File: src/rtl/fir_sym_mc.sv
// Multi-channel symmetric FIR. Per-channel delay lines feed one shared pre-add/MAC
// datapath, with round-half-up, saturation and an optional per-channel decimate-by-2.
module fir_sym_mc #(
  parameter int DW = 10,
  parameter int CW = 10,
  parameter int FW = 7,
  parameter int CH = 2,
  parameter int SL = 7,
  localparam int FN  = (FW + 1) / 2,
  localparam int CHW = (CH > 1) ? $clog2(CH) : 1
) (
  input  logic                 Clk,
  input  logic                 Rstn,
  input  logic                 Clear,
  input  logic signed [DW-1:0] DataIn,
  input  logic [CHW-1:0]       DataInCh,
  input  logic                 DataInVld,
  output logic                 DataInRdy,
  input  logic                 DecEn,
  input  logic [CH*FN*CW-1:0]  Coeff,
  output logic signed [DW-1:0] DataOut,
  output logic [CHW-1:0]       DataOutCh,
  output logic                 DataOutVld
);
  localparam int KW = (FN > 1) ? $clog2(FN) : 1;
  localparam int AW = DW + CW + $clog2(FN) + 2;
  localparam int PW = DW + CW + 1;
  localparam logic signed [AW-1:0] RND     = AW'(1) << (SL - 1);
  localparam logic signed [AW-1:0] SAT_MAX = AW'((1 << (DW - 1)) - 1);
  localparam logic signed [AW-1:0] SAT_MIN = ~SAT_MAX;

  typedef enum logic [1:0] {IDLE, MAC, OUT} state_t;

  state_t               r_state, w_next;
  logic signed [DW-1:0] r_dly [CH][FW];
  logic [CH-1:0]        r_ph;
  logic [CHW-1:0]       r_ch;
  logic [KW-1:0]        r_k;
  logic signed [AW-1:0] r_acc;

  logic                 w_flush, w_accept, w_chOk, w_trig, w_lastTap;
  logic [31:0]          w_chExt;
  logic signed [DW-1:0] w_lo, w_hi;
  logic signed [DW:0]   w_pre;
  logic signed [CW-1:0] w_coef;
  logic signed [PW-1:0] w_prod;
  logic signed [AW-1:0] w_rnd;
  logic signed [DW-1:0] w_sat;

  assign w_flush   = !Rstn || Clear;
  assign DataInRdy = (r_state == IDLE) && !Clear && Rstn;
  assign w_accept  = DataInVld && DataInRdy;
  assign w_chExt   = 32'(DataInCh);
  assign w_chOk    = w_chExt < 32'(CH);
  // With decimation on, only the second sample of each pair per channel computes.
  assign w_trig    = w_accept && w_chOk && (!DecEn || r_ph[DataInCh]);
  assign w_lastTap = (r_k == KW'(FN - 1));

  always_ff @(posedge Clk) begin
    if (w_flush) r_state <= IDLE;
    else         r_state <= w_next;
  end

  always_comb begin
    w_next = r_state;
    case (r_state)
      IDLE:    if (w_trig) w_next = MAC;
      MAC:     if (w_lastTap) w_next = OUT;
      OUT:     w_next = IDLE;
      default: w_next = IDLE;
    endcase
  end

  // Tap k pairs d[k] with its mirror d[FW-1-k]; the centre tap stands alone.
  always_comb begin : macTerm
    int tapLo;
    tapLo  = int'(r_k);
    w_lo   = r_dly[r_ch][tapLo];
    w_hi   = r_dly[r_ch][FW - 1 - tapLo];
    w_coef = $signed(Coeff[(int'(r_ch) * FN + tapLo) * CW +: CW]);
    if (w_lastTap) w_pre = {w_lo[DW-1], w_lo};
    else           w_pre = {w_lo[DW-1], w_lo} + {w_hi[DW-1], w_hi};
    w_prod = PW'(w_coef) * PW'(w_pre);
  end

  always_comb begin
    w_rnd = (r_acc + RND) >>> SL;
    if (w_rnd > SAT_MAX)      w_sat = SAT_MAX[DW-1:0];
    else if (w_rnd < SAT_MIN) w_sat = SAT_MIN[DW-1:0];
    else                      w_sat = w_rnd[DW-1:0];
  end

  always_ff @(posedge Clk) begin
    if (w_flush) begin
      for (int c = 0; c < CH; c++)
        for (int i = 0; i < FW; i++) r_dly[c][i] <= '0;
      r_ph       <= '0;
      r_ch       <= '0;
      r_k        <= '0;
      r_acc      <= '0;
      DataOut    <= '0;
      DataOutCh  <= '0;
      DataOutVld <= 1'b0;
    end else begin
      DataOutVld <= 1'b0;
      if (w_accept && w_chOk) begin
        for (int c = 0; c < CH; c++) begin
          if (DataInCh == CHW'(c)) begin
            r_dly[c][0] <= DataIn;
            for (int i = 1; i < FW; i++) r_dly[c][i] <= r_dly[c][i-1];
            r_ph[c] <= ~r_ph[c];
          end
        end
        r_ch  <= DataInCh;
        r_k   <= '0;
        r_acc <= '0;
      end
      if (r_state == MAC) begin
        r_acc <= r_acc + AW'(w_prod);
        r_k   <= r_k + KW'(1);
      end
      if (r_state == OUT) begin
        DataOut    <= w_sat;
        DataOutCh  <= r_ch;
        DataOutVld <= 1'b1;
      end
    end
  end
endmodule

File: config.mk
export PLATFORM = ihp-sg13g2
export DESIGN_NAME = fir_sym_mc
export DESIGN_NICKNAME = d
export VERILOG_FILES = /design/src/rtl/fir_sym_mc.sv
export SDC_FILE = /design/constraint.sdc
export NUM_CORES = 1
export LEC_CHECK = 0
export BUFFER_PORTS_ARGS = -buffer_cell sg13g2_buf_2
export CORE_MARGIN = 24
export CORE_UTILIZATION = 30
export DETAILED_ROUTE_END_ITERATION = 8
export GPL_ROUTABILITY_DRIVEN = 1
export HOLD_SLACK_MARGIN = 0.15
export PLACE_DENSITY = 0.43
export SLEW_MARGIN = 20
export SYNTH_ARGS = -nofsm -noshare
export SYNTH_HDL_FRONTEND = slang
export SYNTH_SLANG_ARGS = --single-unit
File: constraint.sdc
create_clock -name Clk -period 6.9 [get_ports Clk]
set_input_delay 0.345 -clock Clk [delete_from_list [all_inputs] [get_ports Clk]]
set_output_delay 0.345 -clock Clk [all_outputs]
set_load 0.02 [all_outputs]
==> report_table.html, run 1 <==
<table>
<tr><th>Metric</th><th>Value</th></tr>
<tr><th colspan="2">Setup path</th></tr>
<tr><td>Crit Path Category</td><td>reg2reg</td></tr>
<tr><td>Length in cells of the worst reg-to-reg path</td><td>39</td></tr>
<tr><td>Crit-path max cell delay</td><td>270 ps</td></tr>
<tr><td>CP max stage cell</td><td>sg13g2_a221oi_1</td></tr>
<tr><td>Maximum fanout along the worst path</td><td>8</td></tr>
<tr><td>Critical path required time</td><td>7080 ps</td></tr>
<tr><td>Critical Path Source Type</td><td>register</td></tr>
<tr><td>Type of destination of the critical path</td><td>register</td></tr>
<tr><td>CP dominant cell by count</td><td>sg13g2_o21ai_1</td></tr>
<tr><td>Arrival time at the worst endpoint</td><td>6650 ps</td></tr>
<tr><th colspan="2">Pwr</th></tr>
<tr><td>Logic pwr share</td><td>11.5%</td></tr>
<tr><td>Fraction of power spent switching nets</td><td>19.85%</td></tr>
<tr><td>Net switching power of the design</td><td>653.6 µW</td></tr>
<tr><td>Total power</td><td>3293 µW</td></tr>
<tr><td>Internal</td><td>2635 µW</td></tr>
<tr><td>Power share of the clock group</td><td>44.2%</td></tr>
<tr><td>Part of the power in registers</td><td>44.3%</td></tr>
<tr><td>LEAKAGE</td><td>4.752 µW</td></tr>
<tr><td>Power per standard cell area</td><td>87.68 nW/µm²</td></tr>
<tr><td>VDD IR max</td><td>0.006116 V</td></tr>
<tr><th colspan="2">Clock tree</th></tr>
<tr><td>Clock buffers created by TritonCTS</td><td>49</td></tr>
<tr><td>TritonCTS clock tree</td><td>done</td></tr>
<tr><td>Total clock sinks</td><td>184</td></tr>
<tr><td>Source-to-sink clock delay at the later pin of the worst-skew pair</td><td>320 ps</td></tr>
<tr><td>Clk root buf</td><td>sg13g2_buf_16</td></tr>
<tr><td>Number of levels the H-tree was split into</td><td>5</td></tr>
<tr><td>Clock transition at the registers of the reported paths</td><td>20 ps</td></tr>
<tr><td>Max clock buf depth</td><td>3</td></tr>
<tr><th colspan="2">Synthesis</th></tr>
<tr><td>Post-synthesis cell area</td><td>33700 µm²</td></tr>
<tr><td>Count of state elements after synthesis</td><td>184</td></tr>
<tr><td>Multiplexer area fraction after synthesis</td><td>7.225%</td></tr>
<tr><td>Synth warn</td><td>1</td></tr>
<tr><td>Main combinational cell family by area after synthesis</td><td>simple AND/OR/NAND/NOR gates</td></tr>
<tr><td>Library cell with the largest summed area after synthesis</td><td>sg13g2_dfrbpq_1</td></tr>
<tr><td>Average size of a mapped cell</td><td>12.84 µm²</td></tr>
<tr><td>Synthesized-area fraction occupied by ao, oa, aoi and oai cells</td><td>18.14%</td></tr>
<tr><td>Proportion of synthesized chip area in sequential cells</td><td>26.75%</td></tr>
<tr><td>Post-synth top area share</td><td>26.75%</td></tr>
<tr><td>Simple-gate share of the synthesized area</td><td>25.70%</td></tr>
<tr><td>Most used DFF post-synth</td><td>sg13g2_dfrbpq_1</td></tr>
<tr><td>XOR/XNOR Fraction of Synth Area</td><td>13.35%</td></tr>
<tr><td>Post-synthesis instance total</td><td>2625</td></tr>
<tr><td>Largest cells by area after synthesis</td><td>sg13g2_dfrbpq_1 27%, sg13g2_nand2_1 10%, sg13g2_xnor2_1 10%</td></tr>
<tr><td>Number of unique standard cell types used by synthesis</td><td>41</td></tr>
<tr><th colspan="2">Global route</th></tr>
<tr><td>GR Util All Layers</td><td>7.397%</td></tr>
<tr><td>Antenna violations before repair</td><td>0</td></tr>
<tr><td>Maximum number of pins on one net before global-route repair</td><td>17</td></tr>
<tr><td>Grt Metal2 use</td><td>17.50%</td></tr>
<tr><td>Via count of the first global-routing pass</td><td>17630</td></tr>
<tr><td>Total gr overflow</td><td>0</td></tr>
<tr><td>Metal4 usage in global routing</td><td>0.3383%</td></tr>
<tr><td>Most heavily used metal layer in global routing</td><td>Metal2</td></tr>
<tr><td>Global-route wire length before repair</td><td>126300 µm</td></tr>
<tr><td>Metal3 Use GR</td><td>12.26%</td></tr>
<tr><th colspan="2">Min path</th></tr>
<tr><td>Worst Hold Class</td><td>in2reg</td></tr>
<tr><td>Worst hold path depth</td><td>3</td></tr>
<tr><th colspan="2">Floorplan</th></tr>
<tr><td>Die area</td><td>146800 µm²</td></tr>
<tr><td>Count of boundary I/O pins</td><td>109</td></tr>
<tr><td>Height of the die</td><td>383.2 µm</td></tr>
<tr><td>Tapcell count</td><td>0</td></tr>
<tr><td>CORE AREA</td><td>111400 µm²</td></tr>
<tr><td>Starting utilization of the core area</td><td>30.24%</td></tr>
<tr><td>Number of placement rows</td><td>88</td></tr>
<tr><td>Width of the die</td><td>383.2 µm</td></tr>
<tr><th colspan="2">STA</th></tr>
<tr><td>Worst Hold Slack</td><td>223.0 ps</td></tr>
<tr><td>Achievable clock frequency</td><td>154.5 MHz</td></tr>
<tr><td>Total count of max-transition violations in the final report</td><td>0</td></tr>
<tr><td>Share of the clock period used by the worst path after layout</td><td>93.79%</td></tr>
<tr><td>Worst clock skew</td><td>19.39 ps</td></tr>
<tr><td>Number of max-fanout violations in the final report</td><td>1</td></tr>
<tr><td>Final count of negative-setup-slack endpoints</td><td>0</td></tr>
<tr><td>Period minus WS final</td><td>6472 ps</td></tr>
<tr><td>Hold violation total from the final report</td><td>0</td></tr>
<tr><td>Headroom to the max-slew limit</td><td>74.64%</td></tr>
<tr><td>Worst Tran Pin Value</td><td>635.9 ps</td></tr>
<tr><th colspan="2">Layout</th></tr>
<tr><td>Area growth from synthesis to layout</td><td>11.45%</td></tr>
<tr><td>Most common library cell in the layout ignoring fill and taps</td><td>sg13g2_nand2_1</td></tr>
<tr><td>Highest-count cells in the layout ignoring fill and taps</td><td>484 x sg13g2_nand2_1, 304 x sg13g2_o21ai_1, 235 x sg13g2_xnor2_1</td></tr>
<tr><td>Share of layout cells above drive strength 1</td><td>7.358%</td></tr>
<tr><td>Antenna Diode Count</td><td>0</td></tr>
<tr><td>Net total in the final layout</td><td>3012</td></tr>
<tr><th colspan="2">Drt</th></tr>
<tr><td>Detailed-route vias per instance</td><td>6.082</td></tr>
<tr><td>Antenna violation net count after detailed routing</td><td>0</td></tr>
<tr><td>WL per Instance</td><td>28.98 µm</td></tr>
<tr><td>Vias post-DR</td><td>17770</td></tr>
<tr><td>Number of detailed-routing iterations run before antenna repair</td><td>5</td></tr>
<tr><td>Number of DRC markers in iteration 0</td><td>828</td></tr>
<tr><td>Remaining DRCs</td><td>0</td></tr>
<tr><td>Total wire length</td><td>84680 µm</td></tr>
<tr><th colspan="2">Status</th></tr>
<tr><td>Run status</td><td>finished, violations left</td></tr>
<tr><td>Violated checks</td><td>max-fanout violations</td></tr>
<tr><th colspan="2">Place</th></tr>
<tr><td>Placer Congestion</td><td>0.5349</td></tr>
<tr><td>Half-perimeter wire length of the detailed placement result</td><td>70450 µm</td></tr>
<tr><td>Number of buffers inserted by port buffering</td><td>108</td></tr>
<tr><th colspan="2">Run</th></tr>
<tr><td>Number of max-cap violations</td><td>0</td></tr>
</table>
-- metal layers --
metal / routed length (µm) / vias up
Metal3: 38250 / 269
Metal5: 4 / -
Metal2: 44090 / 8148
Metal4: 2333 / 4
Metal1: - / 9352
-- cells in the mapped netlist, drive strengths merged, types with 5 or more instances --
cell / instances
a21o: 54
a21oi: 197
a221oi: 37
a22oi: 27
and2: 51
and3: 16
and4: 5
buf: 289
dfrbpq: 184
inv: 66
mux2: 52
mux4: 39
nand2: 487
nand2b: 56
nand3: 98
nand3b: 10
nand4: 21
nor2: 208
nor2b: 26
nor3: 47
nor4: 9
o21ai: 304
or2: 24
or3: 6
xnor2: 235
xor2: 75
-- state kept, by name (all words and copies together), names as in the netlist, named ones only --
| register | count |
|---|---|
| r_acc | 24 |
| r_state | 2 |
| r_dly | 140 |
| DataOutVld | 1 |
| DataOut | 10 |
| r_k | 2 |
| DataOutCh | 1 |
| r_ph | 2 |
| r_ch | 1 |
-- metrics by stage --
step                setup slack (ps)  cells  instance area, µm²  TNS, ps  utilization (%)
finish                         428.4   2922               37560        0            33.70
floorplan                       1381   2808               35030        0                -
CTS                            89.43   2874               37110        0            33.30
global placement               266.2   2810               34730        0            31.16
detailed placement             129.4   2810               34730        0            31.16
global route                  -96.72   2922               37560   -176.6            33.70
-- final cells by class --
type,instances,area (µm²)
tie,184,1335
clock inverter,8,43.55
fill,7514,73890
multi-input combinational,2085,21750
inverter,66,361.1
clock buffer,49,2223
sequential,184,9016
timing repair buffer,346,2825
-- path summary, 6_finish.rpt --
kind,from,end,slack (ps)
worst max register to register,register,r_acc[23],430
worst min-delay path,DataIn[3],r_dly[1][63],220
worst max-delay path,register,r_acc[23],430
worst min register to register,r_dly[0][9],r_dly[0][9],280
-- critical path: cells and delay by family (launching register included) --
family,cells,cell delay [ps]
XOR/XNOR,3,520
AO/OA/AOI/OAI,19,2850
flip-flops,1,240
multiplexers,3,650
AND/OR/NAND/NOR,9,1380
buffers and inverters,5,700
-- power by group through the flow --
| stage | combinational, µW | sequential, µW | clock [µW] |
|---|---|---|---|
| 3_3_place_gp | 367 | 1470 | 0 |
| 3_5_place_dp | 369 | 1470 | 0 |
| 6_report | 379 | 1460 | 1460 |
| 4_1_cts | 373 | 1460 | 1480 |
| 5_1_grt | 422 | 1460 | 1530 |
| 2_1_floorplan | 284 | 1470 | 0 |
-- cell families (layout without fill, tap and decap cells) --
kind of cell	count (synthesis)	after routing
xor+xnor	310	310
other cells	1	184
compound gates	619	619
buf+inv	355	469
mux	91	91
flops	184	184
simple gates	1065	1065
-- what timing repair did --
item	in CTS	in global routing
setup buffers	0	48
setup endpoints to repair	0	4
endpoints found under the hold margin	11	0
hold buffers	7	0
resized for setup	0	20
(Power assumes the default switching activity.)
==> run 2, diff against run 1 <==
--- a/config.mk
+++ b/config.mk
@@ -11,7 +11,7 @@
 export DETAILED_ROUTE_END_ITERATION = 8
 export GPL_ROUTABILITY_DRIVEN = 1
 export HOLD_SLACK_MARGIN = 0.15
-export PLACE_DENSITY = 0.43
+export PLACE_DENSITY_LB_ADDON = 0.1
 export SLEW_MARGIN = 20
 export SYNTH_ARGS = -nofsm -noshare
 export SYNTH_HDL_FRONTEND = slang
==> run 2 against run 1 <==
Net effect:
- the flow still finishes with violations (max-fanout violations)
- die area is the same
- worst setup slack worse by 4.8 ps
- largest power group is now clock
- via count rose by 0.39%
- final area is 0.65% lower
- first-iteration DRC count increased by 13%
==> report_table.html, run 2 (synthesis gave the netlist of run 1 again) <==
<table>
<tr><th>Metric</th><th>Value</th></tr>
<tr><th colspan="2">Status</th></tr>
<tr><td>Run status</td><td>finished, violations left</td></tr>
<tr><td>Violated checks</td><td>max-fanout violations</td></tr>
<tr><th colspan="2">Floorplan</th></tr>
<tr><td>Height of the die</td><td>383.2 µm</td></tr>
<tr><td>Width of the die</td><td>383.2 µm</td></tr>
<tr><td>Die area</td><td>146800 µm²</td></tr>
<tr><td>CORE AREA</td><td>111400 µm²</td></tr>
<tr><td>Tapcell count</td><td>0</td></tr>
<tr><td>Starting utilization of the core area</td><td>30.24%</td></tr>
<tr><td>Number of placement rows</td><td>88</td></tr>
<tr><td>Count of boundary I/O pins</td><td>109</td></tr>
<tr><th colspan="2">Pwr</th></tr>
<tr><td>Power share of the clock group</td><td>44.7%</td></tr>
<tr><td>VDD IR max</td><td>0.006760 V</td></tr>
<tr><td>Fraction of power spent switching nets</td><td>20.26%</td></tr>
<tr><td>Logic pwr share</td><td>11.2%</td></tr>
<tr><td>Part of the power in registers</td><td>44.1%</td></tr>
<tr><td>Internal</td><td>2631 µW</td></tr>
<tr><td>LEAKAGE</td><td>4.761 µW</td></tr>
<tr><td>Power per standard cell area</td><td>88.60 nW/µm²</td></tr>
<tr><td>Net switching power of the design</td><td>669.9 µW</td></tr>
<tr><th colspan="2">Clock tree</th></tr>
<tr><td>Number of levels the H-tree was split into</td><td>5</td></tr>
<tr><td>TritonCTS clock tree</td><td>done</td></tr>
<tr><td>Source-to-sink clock delay at the later pin of the worst-skew pair</td><td>310 ps</td></tr>
<tr><td>Total clock sinks</td><td>184</td></tr>
<tr><td>Clk root buf</td><td>sg13g2_buf_16</td></tr>
<tr><td>Max clock buf depth</td><td>3</td></tr>
<tr><td>Clock buffers created by TritonCTS</td><td>49</td></tr>
<tr><td>Clock transition at the registers of the reported paths</td><td>30 ps</td></tr>
<tr><th colspan="2">Drt</th></tr>
<tr><td>Vias post-DR</td><td>17840</td></tr>
<tr><td>Detailed-route vias per instance</td><td>6.155</td></tr>
<tr><td>Antenna violation net count after detailed routing</td><td>0</td></tr>
<tr><td>Number of detailed-routing iterations run before antenna repair</td><td>4</td></tr>
<tr><td>WL per Instance</td><td>29.21 µm</td></tr>
<tr><td>Number of DRC markers in iteration 0</td><td>932</td></tr>
<tr><td>Remaining DRCs</td><td>0</td></tr>
<tr><td>Total wire length</td><td>84680 µm</td></tr>
<tr><th colspan="2">Layout</th></tr>
<tr><td>Antenna Diode Count</td><td>0</td></tr>
<tr><td>Fin util</td><td>33.48%</td></tr>
<tr><td>Most common library cell in the layout ignoring fill and taps</td><td>sg13g2_nand2_1</td></tr>
<tr><td>Post-Layout Cell Count</td><td>2899</td></tr>
<tr><td>Area growth from synthesis to layout</td><td>10.72%</td></tr>
<tr><td>Number of flip-flops under the largest register name</td><td>140</td></tr>
<tr><td>Share of layout cells above drive strength 1</td><td>6.692%</td></tr>
<tr><td>Largest reg by FF count</td><td>r_dly</td></tr>
<tr><td>Highest-count cells in the layout ignoring fill and taps</td><td>485 x sg13g2_nand2_1, 304 x sg13g2_o21ai_1, 235 x sg13g2_xnor2_1</td></tr>
<tr><td>Largest regs</td><td>r_dly x140, r_acc x24, DataOut x10</td></tr>
<tr><td>Total of fill cells in the finished design</td><td>7538</td></tr>
<tr><td>Net total in the final layout</td><td>2989</td></tr>
<tr><th colspan="2">Place</th></tr>
<tr><td>Half-perimeter wire length of the detailed placement result</td><td>69960 µm</td></tr>
<tr><td>Cell Count Post-Placement</td><td>2830</td></tr>
<tr><td>Number of buffers inserted by port buffering</td><td>108</td></tr>
<tr><td>Placer Congestion</td><td>0.5263</td></tr>
<tr><th colspan="2">STA</th></tr>
<tr><td>Share of the clock period used by the worst path after layout</td><td>93.86%</td></tr>
<tr><td>Total count of max-transition violations in the final report</td><td>0</td></tr>
<tr><td>Achievable clock frequency</td><td>154.4 MHz</td></tr>
<tr><td>Period minus WS final</td><td>6476 ps</td></tr>
<tr><td>Headroom to the max-slew limit</td><td>74.09%</td></tr>
<tr><td>Number of max-fanout violations in the final report</td><td>1</td></tr>
<tr><td>Final count of negative-setup-slack endpoints</td><td>0</td></tr>
<tr><td>Hold violation total from the final report</td><td>0</td></tr>
<tr><td>Worst Tran Pin Value</td><td>649.8 ps</td></tr>
<tr><td>Worst clock skew</td><td>9.138 ps</td></tr>
<tr><th colspan="2">Min path</th></tr>
<tr><td>Worst Hold Class</td><td>in2reg</td></tr>
<tr><td>Worst hold path depth</td><td>3</td></tr>
<tr><th colspan="2">Run</th></tr>
<tr><td>Number of max-cap violations</td><td>0</td></tr>
<tr><th colspan="2">Global route</th></tr>
<tr><td>Total gr overflow</td><td>0</td></tr>
<tr><td>Via count of the first global-routing pass</td><td>17660</td></tr>
<tr><td>Antenna violations before repair</td><td>0</td></tr>
<tr><td>Global-route wire length before repair</td><td>126700 µm</td></tr>
<tr><td>GR Util All Layers</td><td>7.423%</td></tr>
<tr><td>Maximum number of pins on one net before global-route repair</td><td>17</td></tr>
<tr><th colspan="2">Setup path</th></tr>
<tr><td>CP max stage cell</td><td>sg13g2_o21ai_1</td></tr>
<tr><td>Maximum fanout along the worst path</td><td>8</td></tr>
<tr><td>Crit Path Category</td><td>reg2reg</td></tr>
<tr><td>Arrival time at the worst endpoint</td><td>6660 ps</td></tr>
<tr><td>Length in cells of the worst reg-to-reg path</td><td>39</td></tr>
<tr><td>Critical register-to-register path endpoint</td><td>r_acc[23]</td></tr>
<tr><td>Crit-path max cell delay</td><td>420 ps</td></tr>
<tr><td>Flop2flop setup slack</td><td>420 ps</td></tr>
<tr><td>Critical path required time</td><td>7090 ps</td></tr>
<tr><td>Worst setup path endpoint</td><td>r_acc[23]</td></tr>
<tr><td>Critical Path Source Type</td><td>register</td></tr>
<tr><td>Type of destination of the critical path</td><td>register</td></tr>
<tr><td>CP dominant cell by count</td><td>sg13g2_xnor2_1</td></tr>
</table>
-- run 2: worst max-delay path: cells and delay by family, from the launching register on --
| family | cells | cell delay (ps) |
|---|---|---|
| AO/OA/AOI/OAI | 15 | 2060 |
| flip-flops | 1 | 300 |
| multiplexers | 2 | 440 |
| buffers and inverters | 5 | 810 |
| XOR/XNOR | 8 | 1350 |
| AND/OR/NAND/NOR | 9 | 1380 |
-- run 2: worst min path at each step --
| stage | start | endpoint | slack [ps] |
|---|---|---|---|
| finish | DataIn[6] | r_dly[1][66] | 200 |
| global route | DataIn[6] | r_dly[1][66] | 150 |
| CTS | DataIn[3] | r_dly[1][63] | 160 |
| detailed placement | r_dly[0][0] | r_dly[0][0] | 280 |
| global placement | r_dly[0][1] | r_dly[0][1] | 270 |
| floorplan | r_dly[0][0] | r_dly[0][0] | 260 |
-- run 2: layout make-up --
cell class | count | area [µm²] | area share (%)
Multi-Input combinational cell | 2085 | 21720 | 58.21
Sequential cell | 184 | 9014 | 24.16
Timing Repair Buffer | 323 | 2616 | 7.012
Clock buffer | 49 | 2223 | 5.957
Tie cell | 184 | 1335 | 3.579
Inverter | 66 | 361.1 | 0.9677
Clock inverter | 8 | 43.55 | 0.1167
-- run 2: per-stage QoR --
| step | power [µW] | setup slack (ps) | setup TNS (ps) | area (µm²) | hold slack (ps) |
|---|---|---|---|---|---|
| after detailed placement | 1838 | 206.9 | 0 | 34880 | 279.2 |
| after CTS | 3334 | 188.7 | 0 | 37220 | 158.8 |
| final | 3306 | 423.7 | 0 | 37310 | 205.0 |
| after global placement | 1835 | 225.9 | 0 | 34880 | 274.0 |
| after floorplan | 1749 | 1381 | 0 | 35030 | 262.0 |
| after global routing | 3430 | -6.403 | -6.403 | 37310 | 153.9 |
-- run 2: power by group through the flow --
stage          Clock (µW)  Sequential (µW)  Combinational (µW)
2_1_floorplan           0             1470                 284
3_3_place_gp            0             1470                 366
3_5_place_dp            0             1470                 369
4_1_cts              1500             1460                 372
5_1_grt              1560             1460                 414
6_report             1480             1460                 372
-- run 2: routing by layer --
layer	vias up	wire length [µm]	global-route usage [%]
Metal1	9304	-	-
Metal2	8243	44950	17.91
Metal3	291	37890	12.18
Metal4	4	1817	0.1478
Metal5	-	14	0
-- run 2: timing repair --
| action | CTS | global route |
|---|---|---|
| setup buffers | 0 | 6 |
| endpoints found under the hold margin | 5 | 2 |
| gates resized for setup | 0 | 3 |
| endpoints found under the setup margin | 0 | 4 |
| hold buffers | 4 | 2 |
==> run 3, diff against run 2 <==
--- a/config.mk
+++ b/config.mk
@@ -10,8 +10,10 @@
 export CORE_UTILIZATION = 30
 export DETAILED_ROUTE_END_ITERATION = 8
 export GPL_ROUTABILITY_DRIVEN = 1
+export GPL_TIMING_DRIVEN = 0
 export HOLD_SLACK_MARGIN = 0.15
 export PLACE_DENSITY_LB_ADDON = 0.1
+export RECOVER_POWER = 50
 export SLEW_MARGIN = 20
 export SYNTH_ARGS = -nofsm -noshare
 export SYNTH_HDL_FRONTEND = slang
==> run 3 against run 2 <==
Net effect:
- the flow still finishes with violations (max-fanout violations)
- die area is the same
- critical path depth is 16 higher
- sequential share of layout area shrank 1.9 points
- via count up 11%
- critical endpoint unchanged
==> report_table.html, run 3 (synthesis gave the netlist of run 1 again) <==
<table>
<tr><th>Metric</th><th>Value</th></tr>
<tr><th colspan="2">Status</th></tr>
<tr><td>Run status</td><td>finished, violations left</td></tr>
<tr><td>Violated checks</td><td>max-fanout violations</td></tr>
<tr><th colspan="2">Setup path</th></tr>
<tr><td>Buffers plus inverters on the worst setup path</td><td>23</td></tr>
<tr><td>Flop2flop setup slack</td><td>310 ps</td></tr>
<tr><td>CP dominant cell by count</td><td>sg13g2_buf_16</td></tr>
<tr><td>Family with the most delay on the worst path</td><td>buffers and inverters</td></tr>
<tr><td>Crit Path Category</td><td>reg2reg</td></tr>
<tr><td>Critical path required time</td><td>7080 ps</td></tr>
<tr><td>Type of destination of the critical path</td><td>register</td></tr>
<tr><td>Crit-path max cell delay</td><td>250 ps</td></tr>
<tr><td>CP max stage cell</td><td>sg13g2_mux4_1</td></tr>
<tr><td>Critical Path Source Type</td><td>register</td></tr>
<tr><td>Arrival time at the worst endpoint</td><td>6770 ps</td></tr>
<tr><td>Maximum fanout along the worst path</td><td>8</td></tr>
<tr><th colspan="2">STA</th></tr>
<tr><td>Number of max-fanout violations in the final report</td><td>1</td></tr>
<tr><td>Period minus WS final</td><td>6591 ps</td></tr>
<tr><td>Unrepaired setup endpoints after global routing</td><td>true</td></tr>
<tr><td>Hold violation total from the final report</td><td>0</td></tr>
<tr><td>Setup slack of the critical path after layout</td><td>309.4 ps</td></tr>
<tr><td>Worst Hold Slack</td><td>225.5 ps</td></tr>
<tr><td>Worst Tran Pin Value</td><td>489.4 ps</td></tr>
<tr><td>Achievable clock frequency</td><td>151.7 MHz</td></tr>
<tr><td>Final count of negative-setup-slack endpoints</td><td>0</td></tr>
<tr><td>Share of the clock period used by the worst path after layout</td><td>95.52%</td></tr>
<tr><td>Worst clock skew</td><td>20.28 ps</td></tr>
<tr><td>Headroom to the max-slew limit</td><td>80.48%</td></tr>
<tr><td>Total count of max-transition violations in the final report</td><td>0</td></tr>
<tr><th colspan="2">Global route</th></tr>
<tr><td>Total gr overflow</td><td>0</td></tr>
<tr><td>Via count of the first global-routing pass</td><td>19130</td></tr>
<tr><td>GR Util All Layers</td><td>9.431%</td></tr>
<tr><td>Global-route wire length before repair</td><td>153700 µm</td></tr>
<tr><td>Maximum number of pins on one net before global-route repair</td><td>17</td></tr>
<tr><td>Antenna violations before repair</td><td>0</td></tr>
<tr><th colspan="2">Drt</th></tr>
<tr><td>DRT Metal2 WL</td><td>55660 µm</td></tr>
<tr><td>Routed wl Metal4</td><td>5608 µm</td></tr>
<tr><td>Remaining DRCs</td><td>0</td></tr>
<tr><td>Uppermost layer routed</td><td>Metal5</td></tr>
<tr><td>Total wire length</td><td>108100 µm</td></tr>
<tr><td>WL per Instance</td><td>33.97 µm</td></tr>
<tr><td>Vias post-DR</td><td>19810</td></tr>
<tr><td>Number of detailed-routing iterations run before antenna repair</td><td>4</td></tr>
<tr><td>Detailed-route vias per instance</td><td>6.224</td></tr>
<tr><td>Antenna violation net count after detailed routing</td><td>0</td></tr>
<tr><td>Number of DRC markers in iteration 0</td><td>1202</td></tr>
<tr><td>Metal3 Wirelength</td><td>46740 µm</td></tr>
<tr><th colspan="2">Layout</th></tr>
<tr><td>Total of fill cells in the finished design</td><td>7428</td></tr>
<tr><td>Most common library cell in the layout ignoring fill and taps</td><td>sg13g2_nand2_1</td></tr>
<tr><td>Highest-count cells in the layout ignoring fill and taps</td><td>482 x sg13g2_nand2_1, 370 x sg13g2_buf_1, 304 x sg13g2_o21ai_1</td></tr>
<tr><td>Largest reg by FF count</td><td>r_dly</td></tr>
<tr><td>Net total in the final layout</td><td>3272</td></tr>
<tr><td>Number of flip-flops under the largest register name</td><td>140</td></tr>
<tr><td>Share of layout cells above drive strength 1</td><td>10.03%</td></tr>
<tr><td>Area growth from synthesis to layout</td><td>20.40%</td></tr>
<tr><td>Largest regs</td><td>r_dly x140, r_acc x24, DataOut x10</td></tr>
<tr><td>Antenna Diode Count</td><td>0</td></tr>
<tr><th colspan="2">Floorplan</th></tr>
<tr><td>Starting utilization of the core area</td><td>30.24%</td></tr>
<tr><td>CORE AREA</td><td>111400 µm²</td></tr>
<tr><td>Die area</td><td>146800 µm²</td></tr>
<tr><td>Count of boundary I/O pins</td><td>109</td></tr>
<tr><td>Width of the die</td><td>383.2 µm</td></tr>
<tr><td>Height of the die</td><td>383.2 µm</td></tr>
<tr><td>Tapcell count</td><td>0</td></tr>
<tr><td>Number of placement rows</td><td>88</td></tr>
<tr><th colspan="2">Pwr</th></tr>
<tr><td>Part of the power in registers</td><td>43.4%</td></tr>
<tr><td>Internal</td><td>2657 µW</td></tr>
<tr><td>Power share of the clock group</td><td>43.9%</td></tr>
<tr><td>VDD IR max</td><td>0.005733 V</td></tr>
<tr><td>Fraction of power spent switching nets</td><td>20.72%</td></tr>
<tr><td>Net switching power of the design</td><td>695.6 µW</td></tr>
<tr><td>LEAKAGE</td><td>4.600 µW</td></tr>
<tr><td>Logic pwr share</td><td>12.7%</td></tr>
<tr><td>Power per standard cell area</td><td>82.75 nW/µm²</td></tr>
<tr><th colspan="2">Clock tree</th></tr>
<tr><td>Clock transition at the registers of the reported paths</td><td>30 ps</td></tr>
<tr><td>TritonCTS clock tree</td><td>done</td></tr>
<tr><td>Clock buffers created by TritonCTS</td><td>49</td></tr>
<tr><td>Max clock buf depth</td><td>3</td></tr>
<tr><td>Number of levels the H-tree was split into</td><td>5</td></tr>
<tr><td>Total clock sinks</td><td>184</td></tr>
<tr><td>Clk root buf</td><td>sg13g2_buf_16</td></tr>
<tr><td>Source-to-sink clock delay at the later pin of the worst-skew pair</td><td>320 ps</td></tr>
<tr><th colspan="2">Min path</th></tr>
<tr><td>Worst Hold Class</td><td>in2reg</td></tr>
<tr><th colspan="2">Place</th></tr>
<tr><td>Half-perimeter wire length of the detailed placement result</td><td>89420 µm</td></tr>
<tr><td>Number of buffers inserted by port buffering</td><td>108</td></tr>
<tr><td>Minimum setup slack after placement</td><td>-2158 ps</td></tr>
<tr><td>Placer Congestion</td><td>0.5258</td></tr>
<tr><th colspan="2">Run</th></tr>
<tr><td>Number of max-cap violations</td><td>0</td></tr>
</table>
## run 3: cell types whose count changed in the layout (fill, tap and decap cells not counted), sizes merged
cell,delta
buf,+280
dlygate4sd3,+3
## run 3: worst reg2reg max path: cells and delay by family (launching register included)
kind            cells  stage delay, ps
xor+xnor            7            1070
compound gates     15            1780
simple gates        9            1010
mux                 1             250
buf+inv            23            2120
flops               1             210
## run 3: cell type report
| type | count | area (µm²) | area share, % |
|---|---|---|---|
| timing repair buffer | 319 | 3050 | 7.517 |
| inverter | 66 | 364.7 | 0.8988 |
| buffer | 287 | 2758 | 6.797 |
| sequential | 184 | 9016 | 22.22 |
| clock inverter | 8 | 43.55 | 0.1073 |
| multi-input combinational | 2085 | 21790 | 53.69 |
| tie | 184 | 1335 | 3.291 |
| clock buffer | 49 | 2223 | 5.478 |
## run 3: per-layer routing
layer   vias up  global-route usage, %
Metal5        -                      0
Metal4       12                 0.2700
Metal3      686                  14.83
Metal2     9223                  23.47
Metal1     9885                      -
## run 3: path summary, 6_finish.rpt
kind / start / to / cells past startpoint
hold / removal: DataIn[9] / r_dly[1][69] / 3
setup / recovery: register / r_acc[23] / 55
setup reg to reg: register / r_acc[23] / 55
hold reg to reg: r_dly[0][3] / r_dly[0][3] / 2
## run 3: metrics by stage
step / setup TNS, ps / power, µW / instance area, µm² / util [%] / instances
final: 0 / 3357 / 40580 / 36.41 / 3182
after global routing: -203.0 / 3470 / 40580 / 36.41 / 3182
after CTS: 0 / 3364 / 39760 / 35.68 / 3137
after detailed placement: -16910 / 1871 / 36960 / 33.16 / 3047
after global placement: -82.33 / 1850 / 36010 / 32.31 / 2916
after floorplan: 0 / 1749 / 35030 / - / 2808
## run 3: power groups by stage
stage               combinational, µW  clock (µW)  sequential (µW)
floorplan                         284           0             1470
global placement                  382           0             1470
detailed placement                404           0             1470
CTS                               414        1490             1460
global route                      468        1550             1460
finish                            425        1480             1460
## run 3: what timing repair did
item | in CTS | in global routing
hold endpoints to repair | 15 | 0
setup endpoints to repair | 13 | 4
resized for setup | 45 | 74
hold buffers | 9 | 0
setup buffers | 24 | 49
pin swaps | 17 | 52
